[config.mk]
export PLATFORM = ihp-sg13g2
export DESIGN_NAME = mac_tcnt7_flat
export DESIGN_NICKNAME = d
export VERILOG_FILES = /design/src/rtl/mac_tcnt7_if.sv /design/src/rtl/mac_tcnt7.sv /design/src/flat_wrapper.sv
export SDC_FILE = /design/constraint.sdc
export NUM_CORES = 1
export LEC_CHECK = 0
export BUFFER_PORTS_ARGS = -buffer_cell sg13g2_buf_1
export CORE_AREA = 20 20 83 86
export DETAILED_ROUTE_END_ITERATION = 16
export DIE_AREA = 0 0 103 106
export PLACE_DENSITY = 0.69
export SYNTH_ARGS = -nofsm -noshare
export SYNTH_HDL_FRONTEND = slang
export SYNTH_SLANG_ARGS = --single-unit
[constraint.sdc]
create_clock -name CLK -period 1.82 [get_ports CLK]
set_input_delay 0.273 -clock CLK [delete_from_list [all_inputs] [get_ports CLK]]
set_output_delay 0.273 -clock CLK [all_outputs]
set_load 0.05 [all_outputs]
[src/rtl/mac_tcnt7_if.sv]
// Signal bundle for mac_tcnt7. The master drives the load/enable controls
// and the slave (the counter) returns Q, TCL, IRQL and RUN.
// The PRE field exists only when MACTCNT7_PRESCALE_EN is defined.
interface mac_tcnt7_if;
  // No valid/ready pairing: LD, EN and ONESHOT are level strobes sampled on every rising CLK.
  logic       LD;
  logic [6:0] DIN;
  logic       EN;
  logic       ONESHOT;
  logic [6:0] Q;
  logic       TCL;
  logic       IRQL;
  logic       RUN;
`ifdef MACTCNT7_PRESCALE_EN
  logic [3:0] PRE;

  modport master (output LD, DIN, EN, ONESHOT, PRE, input Q, TCL, IRQL, RUN);
  modport slave  (input LD, DIN, EN, ONESHOT, PRE, output Q, TCL, IRQL, RUN);
`else
  modport master (output LD, DIN, EN, ONESHOT, input Q, TCL, IRQL, RUN);
  modport slave  (input LD, DIN, EN, ONESHOT, output Q, TCL, IRQL, RUN);
`endif
endinterface

[src/rtl/mac_tcnt7.sv]
// Loadable 7-bit up-counter with auto-reload, combinational active-low terminal
// count and a registered IRQ_LEN-cycle wrap pulse. Optional prescaler: MACTCNT7_PRESCALE_EN.
module mac_tcnt7 #(
  parameter logic [6:0] RST_RELOAD = 7'h00,
  parameter int         IRQ_LEN    = 1
) (
  input  logic      CLK,
  input  logic      RESETL,
  mac_tcnt7_if.slave bus
);

  localparam logic [1:0] IRQ_LAST = 2'(IRQ_LEN - 1);

  logic [6:0] r_q;
  logic [6:0] r_reload;
  logic       r_run;
  logic       r_irql;
  logic [1:0] r_irq_cnt;

  logic       w_en_cyc;
  logic       w_adv;
  logic       w_wrap;

  assign w_en_cyc = r_run & bus.EN;

`ifdef MACTCNT7_PRESCALE_EN
  logic [3:0] r_pre;

  // Counter advances only on the enabled cycle that completes a prescale period.
  assign w_adv = w_en_cyc & (r_pre == bus.PRE);

  always_ff @(posedge CLK or negedge RESETL) begin
    if (!RESETL) begin
      r_pre <= 4'h0;
    end else if (bus.LD) begin
      r_pre <= 4'h0;
    end else if (w_en_cyc) begin
      r_pre <= w_adv ? 4'h0 : r_pre + 4'h1;
    end
  end
`else
  assign w_adv = w_en_cyc;
`endif

  assign w_wrap = w_adv & (r_q == 7'h7F);

  // IRQL: r_irq_cnt holds how many further low cycles remain after the current one.
  always_ff @(posedge CLK or negedge RESETL) begin
    if (!RESETL) begin
      r_q       <= RST_RELOAD;
      r_reload  <= RST_RELOAD;
      r_run     <= 1'b0;
      r_irql    <= 1'b1;
      r_irq_cnt <= 2'd0;
    end else if (bus.LD) begin
      r_q       <= bus.DIN;
      r_reload  <= bus.DIN;
      r_run     <= 1'b1;
      r_irql    <= 1'b1;
      r_irq_cnt <= 2'd0;
    end else if (w_wrap) begin
      r_q       <= r_reload;
      r_run     <= ~bus.ONESHOT;
      r_irql    <= 1'b0;
      r_irq_cnt <= IRQ_LAST;
    end else begin
      if (w_adv) begin
        r_q <= r_q + 7'd1;
      end
      if (!r_irql) begin
        if (r_irq_cnt == 2'd0) begin
          r_irql <= 1'b1;
        end else begin
          r_irq_cnt <= r_irq_cnt - 2'd1;
        end
      end
    end
  end

  assign bus.Q    = r_q;
  assign bus.TCL  = ~w_wrap;
  assign bus.IRQL = r_irql;
  assign bus.RUN  = r_run;

endmodule

[src/flat_wrapper.sv]
// flat-port wrapper written by rule: the top's interface ports become plain ports
module mac_tcnt7_flat 
#(
  parameter logic [6:0] RST_RELOAD = 7'h00,
  parameter int         IRQ_LEN    = 1
)
  (CLK, RESETL, bus_LD, bus_DIN, bus_EN, bus_ONESHOT, bus_Q, bus_TCL, bus_IRQL, bus_RUN);
  mac_tcnt7_if bus_i ();
  input  logic CLK;
  input  logic RESETL;
  input wire logic [$bits(bus_i.LD)-1:0] bus_LD;
  input wire logic [$bits(bus_i.DIN)-1:0] bus_DIN;
  input wire logic [$bits(bus_i.EN)-1:0] bus_EN;
  input wire logic [$bits(bus_i.ONESHOT)-1:0] bus_ONESHOT;
  output wire logic [$bits(bus_i.Q)-1:0] bus_Q;
  output wire logic [$bits(bus_i.TCL)-1:0] bus_TCL;
  output wire logic [$bits(bus_i.IRQL)-1:0] bus_IRQL;
  output wire logic [$bits(bus_i.RUN)-1:0] bus_RUN;
  assign bus_i.LD = bus_LD;
  assign bus_i.DIN = bus_DIN;
  assign bus_i.EN = bus_EN;
  assign bus_i.ONESHOT = bus_ONESHOT;
  assign bus_Q = bus_i.Q;
  assign bus_TCL = bus_i.TCL;
  assign bus_IRQL = bus_i.IRQL;
  assign bus_RUN = bus_i.RUN;
  mac_tcnt7 #(.RST_RELOAD(RST_RELOAD), .IRQ_LEN(IRQ_LEN)) u_core (.CLK(CLK), .RESETL(RESETL), .bus(bus_i));
endmodule
Word level (Yosys, flattened, before mapping)
Index checks and enable logic that the tools add are counted.

storage, ports and cells
  register bits = 18
  input port bits = 12
  output and inout bits = 10
  word-level logic and storage cells = 31

cells by class
  add/sub/neg operators = 2
  equality and inequality tests = 3
  multiplexer cells = 13
  bitwise operators = 4
  reductions and logical operators = 4

operator list
  operator                                                             number
  7-bit 2-to-1 mux                                                     3
  2-bit 2-to-1 mux                                                     4
  7-bit by 1-bit adder with 7-bit output (second input constant)       1
  7-bit equality test (second input constant)                          1
  1-bit 2-to-1 mux                                                     6
  3-bit by 2-bit != test with 1-bit output (second input constant)     1
  3-bit != test (second input constant)                                1
  3-bit nonzero test                                                   1
  1-bit AND                                                            2
  2-bit zero test                                                      1
  1-bit NOT                                                            2
  2-bit AND reduction                                                  1
  2-bit nonzero test                                                   1
  2-bit by 1-bit subtractor with 2-bit output (second input constant)  1

Longest topological paths before layout
Gate-level depths: netlist of run 1.

  depth after elaboration = 5
  depth in mapped cells = 4
  depth with buffers taken out = 4

Worst setup path before layout of run 1
Ideal clock, no wire load.

  path kind = flip-flop to output port
  start point = reg u_core.r_q[2] (netlist: u_core.bus.Q[2])
  end point = out bus_TCL
  arrival = 1.019 ns
  data required time = 1.547 ns
  setup slack = 0.528 ns
  cell stages (with the launch flop) = 4
  buffers on the path = 0
  path through = dfrbpq_1 -> nand4_1 -> nor3_2 -> inv_1

between the ends
  cells in the longest elaborated chain, start to end = 3

RTL lines
  what                    line                text
  from (decl)             mac_tcnt7.sv:14     logic [6:0] r_q;
  from (signal assigned)  mac_tcnt7.sv:56     r_q <= bus.DIN;
  from (signal assigned)  mac_tcnt7.sv:62     r_q <= r_reload;
  from (signal assigned)  mac_tcnt7.sv:68     r_q <= r_q + 7'd1;
  7-bit equality test     mac_tcnt7.sv:45     assign w_wrap = w_adv & (r_q == 7'h7F);
  1-bit AND               mac_tcnt7.sv:45
  1-bit NOT               mac_tcnt7.sv:81     assign bus.TCL = ~w_wrap;
  to (decl)               flat_wrapper.sv:16  output wire logic [$bits(bus_i.TCL)-1:0] bus_TCL;

No other way between the ends.

Final worst setup path of run 1
Same ends and word-level chain as after synthesis.

==> results.py, run 1 <==
metrics = {
    "cts": {
        "cts_tree": "built",
        "cts.path.max_buffers": 2,
        "path_clk_slew_ns": 0.06,
        "clock_sinks": 18,
        "postCtsHoldBufs": 0,
        "numCtsBuffers": 5,
        "cts.htree.levels": 2,
        "cts_resized": 0,
        "post_cts.repair.setup_buffers": 0,
        "clkLatencyLatePin_ns": 0.19,
        "ctsRootBufferMaster": "buf_2",
    },
    "critical_path": {
        "crit_fanout": 7,
        "timing.rr.start": "u_core.bus.Q[2]",
        "cp_slowest_cell": "nand4_1",
        "crit_path_start": "u_core.bus.Q[2]",
        "required_ns": 1.55,
        "end_kind": "output port",
        "critPathBufInv": 2,
        "crit_arrival_ns": 1.20,
        "startpoint_type": "register",
        "slowest_delay_ns": 0.31,
        "crit_chain": "nand4_1 > nor3_2 > inv_1 > buf_1",
        "worst-setup-path-type": "register to output port",
        "r2r_setup_slack_ns": 0.75,
        "critPathTopFamily": "simple AND/OR/NAND/NOR gates",
    },
    "global_routing": {
        "grt_max_degree": 9,
        "grt_pass1_wl_um": 4590,
        "grt_overflow": 0,
        "grt_pass1_vias": 771,
        "antenna_found_initial": 0,
        "grt.total_usage_pct": 4.02,
    },
    "final_layout": {
        "fill_cells": 231,
        "utilization_pct": 47.1,
        "antenna_cells": 0,
        "drive_gt1_share_pct": 5.79,
        "finish.instance_area_um2": 1780,
        "areaGrowthSynthToFinish_pct": 14.9,
        "stdcell_count": 121,
        "finalNetCount": 133,
    },
    "pwr": {
        "internal_power_mw": 0.643,
        "switchingPower_mw": 0.165,
        "p_per_area_nw_per_um2": 454,
        "vdd.ir_drop.worst_v": 0.00194,
        "combPwrFrac_pct": 11.0,
        "p_leak_nw": 131,
        "pwr-share-clk_pct": 17.9,
        "p_total_mw": 0.808,
        "swShare_pct": 20.4,
        "seqPwrFrac_pct": 71.1,
    },
    "logic_synthesis": {
        "synthMuxAreaShare_pct": 4.81,
        "yosys_warnings": 1,
        "synthDistinctLibCells": 22,
        "synth_seq_cells": 18,
        "synth-compound-area-share_pct": 13.5,
        "synth_common_cells": "dfrbpq_1, o21ai_1, inv_1",
        "synth-xor-area-share_pct": 0,
        "synth_simple_gate_area_share_pct": 19.9,
        "yosysMostFrequentCell": "dfrbpq_1",
        "synth_comb_area_leader": "simple AND/OR/NAND/NOR gates",
        "syn_area_um2": 1550,
        "synthCells": 90,
        "avgSynthCellArea_um2": 17.2,
        "yosys.area.top_type": "dfrbpq_1",
        "ys_seq_area_share_pct": 57.0,
        "syn_nets": 102,
        "synth_flop_cell": "dfrbpq_1",
        "netlist.area_leader.share_pct": 57.0,
        "synthTopCellsByArea": "dfrbpq_1, o21ai_1, nand2_1, inv_1, mux2_1",
    },
    "sta": {
        "slew_headroom_pct": 86.9,
        "postLayoutSetupSlackWorst_ns": 0.342,
        "setup_tns_ns": 0,
        "final_hold_viol_count": 0,
        "fmaxAchievable_mhz": 677,
        "rsz0062_at_grt": "no",
        "fin_worst_skew_ns": 0.00376,
        "tightest_slew_ns": 0.329,
        "worst_hold_slack_ns": 0.254,
        "drv_slew": 0,
        "setup_viol": 0,
        "drv_fanout": 0,
        "post-route-period-util_pct": 81.2,
        "min_period_ns": 1.48,
    },
    "routing": {
        "via_per_inst": 5.95,
        "wl_per_cell_um": 23.4,
        "route.detailed.drc": 0,
        "vias": 720,
        "firstDrtPassIters": 4,
        "ant_nets": 0,
        "detail_route.iter0.violations": 49,
        "wl_um": 2830,
    },
    "placed_design": {
        "place_hpwl_um": 2210,
        "io_buffers": 21,
        "pre_cts_ws_ns": 0.444,
        "placed_area_um2": 1720,
        "gp_congestion": 0.490,
        "dp.cells": 114,
    },
    "die": {
        "fp.dieW_um": 103,
        "die_area_um2": 10900,
        "initial_core_util_pct": 41.0,
        "core_um2": 3770,
        "die_height_um": 106,
        "n_tap_cell": 0,
        "rows": 16,
        "num_io_pins": 22,
    },
    "job": {
        "maxCapViolations": 0,
    },
    "worst_hold_path": {
        "min-delay-start": "bus_DIN[2]",
        "hold_path.class": "input pin to register",
    },
    "run_status": {
        "outcome": "finished clean",
    },
}
## power groups by stage
stage | clock, mW | sequential, mW | combinational (mW)
final | 0.145 | 0.574 | 0.0890
after global routing | 0.163 | 0.577 | 0.0983
after CTS | 0.147 | 0.575 | 0.0907
after detailed placement | 0 | 0.582 | 0.0903
after global placement | 0 | 0.581 | 0.0891
after floorplan | 0 | 0.603 | 0.0348
## cells in the final DEF, fill, tap and decap left out
cell       n
mux2_2     1
or2_1      1
and4_1     1
nand2b_1   1
mux2_1     3
and3_1     2
nor3_2     1
a21oi_1    5
nor4_1     3
a21o_1     1
o21ai_1   15
and2_1     2
nor2b_1    2
nor3_1     2
buf_2      5
buf_1     26
nand2_1   10
nand3_1    1
nand4_1    4
nor2_1     3
dfrbpq_1  18
inv_1     13
a221oi_1   1
## final cells by class
type | count | area, µm² | share of cell area [%]
Clock buffer | 5 | 45.4 | 2.55
Clock inverter | 2 | 10.9 | 0.612
Inverter | 11 | 59.9 | 3.37
Multi-Input combinational cell | 59 | 591 | 33.3
Sequential cell | 18 | 882 | 49.6
Timing Repair Buffer | 26 | 189 | 10.6
## worst reg2reg max path: stages (launching register included)
cell and delay, ns:
dfrbpq_1 0.25, nand4_1 0.31, nor3_2 0.19, nand2_1 0.09, a21o_1 0.12
## flip-flops by register name (all words and copies together), names as in the netlist
| name | flops |
|---|---|
| u_core.bus.RUN | 1 |
| u_core.bus.Q | 7 |
| u_core.r_reload | 7 |
| u_core.r_irq_cnt | 2 |
| u_core.bus.IRQL | 1 |
## path summary, 6_finish.rpt
check	end	cells after the start
worst max-delay path	bus_TCL	4
worst min-delay path	u_core.bus.Q[2]	3
worst max register to register	u_core.bus.RUN	4
worst min register to register	u_core.r_reload[1]	2
max in group asynchronous	u_core.r_reload[5]	2
min in group asynchronous	u_core.bus.Q[4]	1
## cell families (layout without fill, tap and decap cells)
group | Yosys count | in the layout
AOI/OAI and AO/OA | 22 | 22
buffers and inverters | 13 | 44
and+or+nand+nor | 33 | 33
DFF | 18 | 18
muxes | 4 | 4
## per-layer routing
| layer | part of all wire, % | up-vias | global-route usage, % | routed length [µm] |
|---|---|---|---|---|
| Metal1 | - | 385 | - | - |
| Metal2 | 51 | 327 | 10.0 | 1450 |
| Metal3 | 48 | 8 | 6.55 | 1350 |
| Metal4 | 1.2 | 0 | 0 | 33 |
| Metal5 | 0 | - | 0 | 0 |
No activity file was read; power rests on OpenSTA's default activity.
==> run 2, diff against run 1 <==
--- a/config.mk
+++ b/config.mk
@@ -9,7 +9,7 @@
 export CORE_AREA = 20 20 83 86
 export DETAILED_ROUTE_END_ITERATION = 16
 export DIE_AREA = 0 0 103 106
-export PLACE_DENSITY = 0.69
+export PLACE_DENSITY = 0.71
 export SYNTH_ARGS = -nofsm -noshare
 export SYNTH_HDL_FRONTEND = slang
 export SYNTH_SLANG_ARGS = --single-unit
==> constraint.sdc (replaced) <==
create_clock -name CLK -period 1.3 [get_ports CLK]
set_input_delay 0.195 -clock CLK [delete_from_list [all_inputs] [get_ports CLK]]
set_output_delay 0.195 -clock CLK [all_outputs]
set_load 0.05 [all_outputs]
==> results.py, run 2 (same netlist as run 1, synthesis figures left out) <==
metrics = {
    "critical_path": {
        "worst-setup-path-type": "register to output port",
        "r2r_end": "u_core.bus.Q[1]",
        "r2r_setup_slack_ns": 0.19,
        "reg2reg_depth": 6,
        "slowest_delay_ns": 0.25,
        "required_ns": 1.11,
        "end_kind": "output port",
        "crit_fanout": 7,
        "crit_arrival_ns": 1.01,
        "startpoint_type": "register",
        "crit_chain": "nand4_1 > nor3_2 > inv_1 > buf_2",
        "cp_slowest_cell": "dfrbpq_1",
        "timing.rr.start": "u_core.bus.Q[2]",
    },
    "cts": {
        "path_clk_slew_ns": 0.05,
        "cts.path.max_buffers": 2,
        "cts.htree.levels": 2,
        "clock_sinks": 18,
        "clkLatencyLatePin_ns": 0.19,
        "numCtsBuffers": 5,
        "ctsRootBufferMaster": "buf_2",
        "cts_tree": "built",
    },
    "placed_design": {
        "place_hpwl_um": 2360,
        "placed_area_um2": 1740,
        "io_buffers": 21,
        "gp_congestion": 0.499,
        "dp.cells": 116,
    },
    "pwr": {
        "p_per_area_nw_per_um2": 619,
        "p_leak_nw": 125,
        "vdd.ir_drop.worst_v": 0.00399,
    },
    "worst_hold_path": {
        "hold_path.class": "input pin to register",
        "hold_path_depth": 3,
        "worst_hold_path.endpoint": "u_core.bus.Q[6]",
        "min-delay-start": "bus_DIN[6]",
    },
    "sta": {
        "drv_fanout": 0,
        "final_hold_viol_count": 0,
        "drv_slew": 0,
        "setup_tns_ns": 0,
        "min_period_ns": 1.20,
        "tightest_slew_ns": 0.239,
        "fmaxAchievable_mhz": 831,
        "slew_headroom_pct": 90.5,
        "post-route-period-util_pct": 92.6,
        "setup_viol": 0,
        "fin_worst_skew_ns": 0.0124,
    },
    "final_layout": {
        "drive_gt1_share_pct": 6.25,
        "final_cell_mix": "buf_1, dfrbpq_1, o21ai_1",
        "finalNetCount": 140,
        "antenna_cells": 0,
        "finish.instance_area_um2": 1830,
        "fill_cells": 239,
        "areaGrowthSynthToFinish_pct": 18.3,
        "layout_commonest_cell": "buf_1",
        "stdcell_count": 128,
    },
    "global_routing": {
        "grt_pass1_vias": 798,
        "grt_pass1_wl_um": 4830,
        "grt_max_degree": 9,
        "grt.total_usage_pct": 4.16,
        "grt_overflow": 0,
        "antenna_found_initial": 0,
    },
    "routing": {
        "wl_per_cell_um": 23.7,
        "route.detailed.drc": 0,
        "via_per_inst": 5.93,
        "detail_route.iter0.violations": 47,
        "vias": 759,
        "firstDrtPassIters": 4,
        "wl_um": 3040,
        "ant_nets": 0,
    },
    "die": {
        "initial_core_util_pct": 41.0,
        "die_area_um2": 10900,
        "fp.dieW_um": 103,
        "num_io_pins": 22,
        "core_um2": 3770,
        "die_height_um": 106,
        "n_tap_cell": 0,
        "rows": 16,
    },
    "job": {
        "maxCapViolations": 0,
    },
    "run_status": {
        "outcome": "finished clean",
    },
}
-- run 2: changes by cell type in the layout (fill, tap and decap cells not counted), sizes merged --
| cell | delta |
|---|---|
| buf | +7 |
-- run 2: cell type report --
| cell class | instances | area (µm²) | share of cell area [%] |
|---|---|---|---|
| inverter | 11 | 59.9 | 3.27 |
| sequential | 18 | 882 | 48.2 |
| clock inverter | 2 | 10.9 | 0.595 |
| multi-input combinational | 59 | 591 | 32.3 |
| timing repair buffer | 33 | 241 | 13.2 |
| clock buffer | 5 | 45.4 | 2.48 |
-- run 2: repair_timing --
| item | in CTS | in global routing |
|---|---|---|
| endpoints found under the setup margin | 0 | 1 |
| setup buffers | 0 | 5 |
| gates resized for setup | 0 | 1 |
| hold buffers | 0 | 0 |
-- run 2: worst max path at each step --
| stage | end | cells after the start | from | slack [ns] |
|---|---|---|---|---|
| final | bus_TCL | 4 | u_core.bus.Q[2] | 0.1 |
| after global routing | bus_TCL | 4 | u_core.bus.Q[2] | -0.005 |
| after CTS | bus_TCL | 4 | u_core.bus.Q[4] | 0.04 |
| after detailed placement | u_core.bus.Q[4] | 5 | bus_EN | 0.19 |
| after global placement | u_core.bus.Q[4] | 5 | bus_EN | 0.24 |
| after floorplan | u_core.bus.IRQL | 4 | u_core.bus.Q[2] | 0.06 |
-- run 2: where the power goes --
group          internal [mW]  switching (mW)  total [mW]
sequential             0.779          0.0253       0.805
combinational         0.0411          0.0861       0.127
clock                 0.0810           0.120       0.201
-- run 2: per-layer routing --
| layer | part of all wire, % | GRT usage [%] | vias to the layer above | wire, µm |
|---|---|---|---|---|
| Metal1 | - | - | 404 | - |
| Metal2 | 55 | 11.0 | 343 | 1670 |
| Metal3 | 44 | 6.32 | 12 | 1330 |
| Metal4 | 1.2 | 0 | 0 | 36 |
| Metal5 | 0 | 0 | - | 0 |
-- run 2: critical path, delay by kind of cell (launching register included) --
kind,cells,cell delay [ns]
AND/OR/NAND/NOR,2,0.36
buffers and inverters,2,0.21
flip-flops,1,0.25
-- run 2: metrics by stage --
stage | util, % | hold slack (ns) | setup WS, ns | power [mW]
after floorplan | - | 0.269 | 0.0641 | 0.894
after global placement | 46.0 | 0.281 | 0.237 | 0.938
after detailed placement | 46.0 | 0.286 | 0.188 | 0.943
after CTS | 47.5 | 0.176 | 0.0378 | 1.14
after global routing | 48.5 | 0.177 | -0.00484 | 1.17
final | 48.5 | 0.182 | 0.0968 | 1.13
==> run 3, diff against run 2 <==
--- a/config.mk
+++ b/config.mk
@@ -6,10 +6,13 @@
 export NUM_CORES = 1
 export LEC_CHECK = 0
 export BUFFER_PORTS_ARGS = -buffer_cell sg13g2_buf_1
-export CORE_AREA = 20 20 83 86
+export CELL_PAD_IN_SITES_DETAIL_PLACEMENT = 0
+export CELL_PAD_IN_SITES_GLOBAL_PLACEMENT = 1
+export CORE_MARGIN = 20
+export CORE_UTILIZATION = 37
 export DETAILED_ROUTE_END_ITERATION = 16
-export DIE_AREA = 0 0 103 106
-export PLACE_DENSITY = 0.71
+export PLACE_DENSITY = 0.81
+export SLEW_MARGIN = 10
 export SYNTH_ARGS = -nofsm -noshare
 export SYNTH_HDL_FRONTEND = slang
 export SYNTH_SLANG_ARGS = --single-unit
==> results.py, run 3 (same netlist as run 1, synthesis figures left out) <==
metrics = {
    "placed_design": {
        "dp.cells": 117,
        "gp_congestion": 0.473,
        "io_buffers": 21,
        "place_hpwl_um": 2200,
        "pre_cts_ws_ns": 0.213,
    },
    "cts": {
        "cts_tree": "built",
        "ctsRootBufferMaster": "buf_2",
        "clkLatencyLatePin_ns": 0.19,
        "cts.path.max_buffers": 2,
        "path_clk_slew_ns": 0.06,
        "numCtsBuffers": 5,
        "postCtsHoldBufs": 0,
        "clock_sinks": 18,
        "cts.htree.levels": 2,
    },
    "routing": {
        "vias": 745,
        "via_per_inst": 5.91,
        "route.detailed.drc": 0,
        "wl_um": 2870,
        "firstDrtPassIters": 4,
        "wl_per_cell_um": 22.8,
        "detail_route.iter0.violations": 54,
        "ant_nets": 0,
    },
    "die": {
        "num_io_pins": 22,
        "initial_core_util_pct": 39.8,
        "rows": 16,
        "n_tap_cell": 0,
        "die_area_um2": 11000,
        "fp.dieW_um": 105,
        "core_um2": 3890,
        "die_height_um": 105,
    },
    "pwr": {
        "p_total_mw": 1.14,
        "p_per_area_nw_per_um2": 627,
        "p_leak_nw": 135,
        "vdd.ir_drop.worst_v": 0.00355,
    },
    "critical_path": {
        "slowest_delay_ns": 0.25,
        "crit_chain": "nand4_1 > nor3_2 > inv_1 > buf_2",
        "critPathTopFamily": "simple AND/OR/NAND/NOR gates",
        "required_ns": 1.11,
        "startpoint_type": "register",
        "crit_arrival_ns": 1.01,
        "worst-setup-path-type": "register to output port",
        "critPathBufInv": 2,
        "cp_slowest_cell": "dfrbpq_1",
        "crit_fanout": 7,
        "end_kind": "output port",
    },
    "sta": {
        "min_period_ns": 1.20,
        "tightest_slew_ns": 0.234,
        "post-route-period-util_pct": 92.3,
        "setup_viol": 0,
        "rsz0062_at_grt": "no",
        "slew_headroom_pct": 90.7,
        "drv_fanout": 0,
        "final_hold_viol_count": 0,
        "drv_slew": 0,
        "postLayoutSetupSlackWorst_ns": 0.100,
        "setup_tns_ns": 0,
        "fin_worst_skew_ns": 0.00632,
        "worst_hold_slack_ns": 0.169,
        "fmaxAchievable_mhz": 833,
    },
    "global_routing": {
        "grt_pass1_wl_um": 4500,
        "grt_pass1_vias": 730,
        "grt.total_usage_pct": 3.91,
        "grt_max_degree": 9,
        "antenna_found_initial": 0,
        "grt_overflow": 0,
    },
    "final_layout": {
        "fill_cells": 239,
        "drive_gt1_share_pct": 6.35,
        "finalNetCount": 138,
        "areaGrowthSynthToFinish_pct": 17.4,
        "final_cell_mix": "buf_1, dfrbpq_1, o21ai_1",
        "antenna_cells": 0,
        "stdcell_count": 126,
        "layout_commonest_cell": "buf_1",
    },
    "job": {
        "maxCapViolations": 0,
    },
    "run_status": {
        "outcome": "finished clean",
    },
    "worst_hold_path": {
        "hold_path.class": "input pin to register",
    },
}
-- run 3: cell count changes in the layout (fill, tap and decap cells not counted), sizes merged --
cell	previous run	this run
buf	38	36
-- run 3: per-stage QoR --
step                      area, µm²  utilization, %
after CTS                      1800            46.3
final                          1820            46.7
after floorplan                1550               -
after global placement         1740            44.8
after detailed placement       1740            44.8
after global routing           1820            46.7
-- run 3: area by class of cell --
cell class / instances / area [µm²] / share of cell area, %
multi-input combinational: 59 / 591 / 32.6
timing repair buffer: 31 / 227 / 12.5
sequential: 18 / 882 / 48.6
inverter: 11 / 59.9 / 3.30
clock inverter: 2 / 10.9 / 0.599
clock buffer: 5 / 45.4 / 2.50
-- run 3: routing by layer --
metal	GRT usage (%)	up-vias	wire length, µm
Metal5	0	-	0
Metal4	0	0	48
Metal3	5.99	13	1280
Metal2	10.2	334	1550
Metal1	-	398	-
-- run 3: path summary, 6_finish.rpt --
path                                            end           startpoint  depth (start not counted)  slack [ns]
min in group asynchronous        u_core.r_reload[3]               RESETL                          1        0.27
worst max-delay path                        bus_TCL      u_core.bus.Q[2]                          4         0.1
worst max register to register      u_core.bus.Q[4]       u_core.bus.RUN                          4        0.24
worst min register to register  u_core.r_irq_cnt[1]  u_core.r_irq_cnt[1]                          2        0.30
worst min-delay path             u_core.r_reload[3]           bus_DIN[3]                          3        0.17
max in group asynchronous       u_core.r_irq_cnt[1]               RESETL                          2        0.74
-- run 3: repair_timing --
item                                    4_1_cts  5_1_grt
endpoints found under the setup margin        0        1
gates resized for setup                       0        1
setup buffers                                 0        2
-- run 3: tightest hold or removal path, stage by stage --
cell and delay (ns):
buf_1 0.05, nand2_1 0.05, o21ai_1 0.04
-- run 3: where the power goes --
| part | total, mW | internal, mW | switching, mW |
|---|---|---|---|
| registers | 0.803 | 0.779 | 0.0245 |
| logic | 0.126 | 0.0411 | 0.0851 |
| clock network | 0.210 | 0.0812 | 0.129 |
| total | 1.14 | 0.901 | 0.238 |
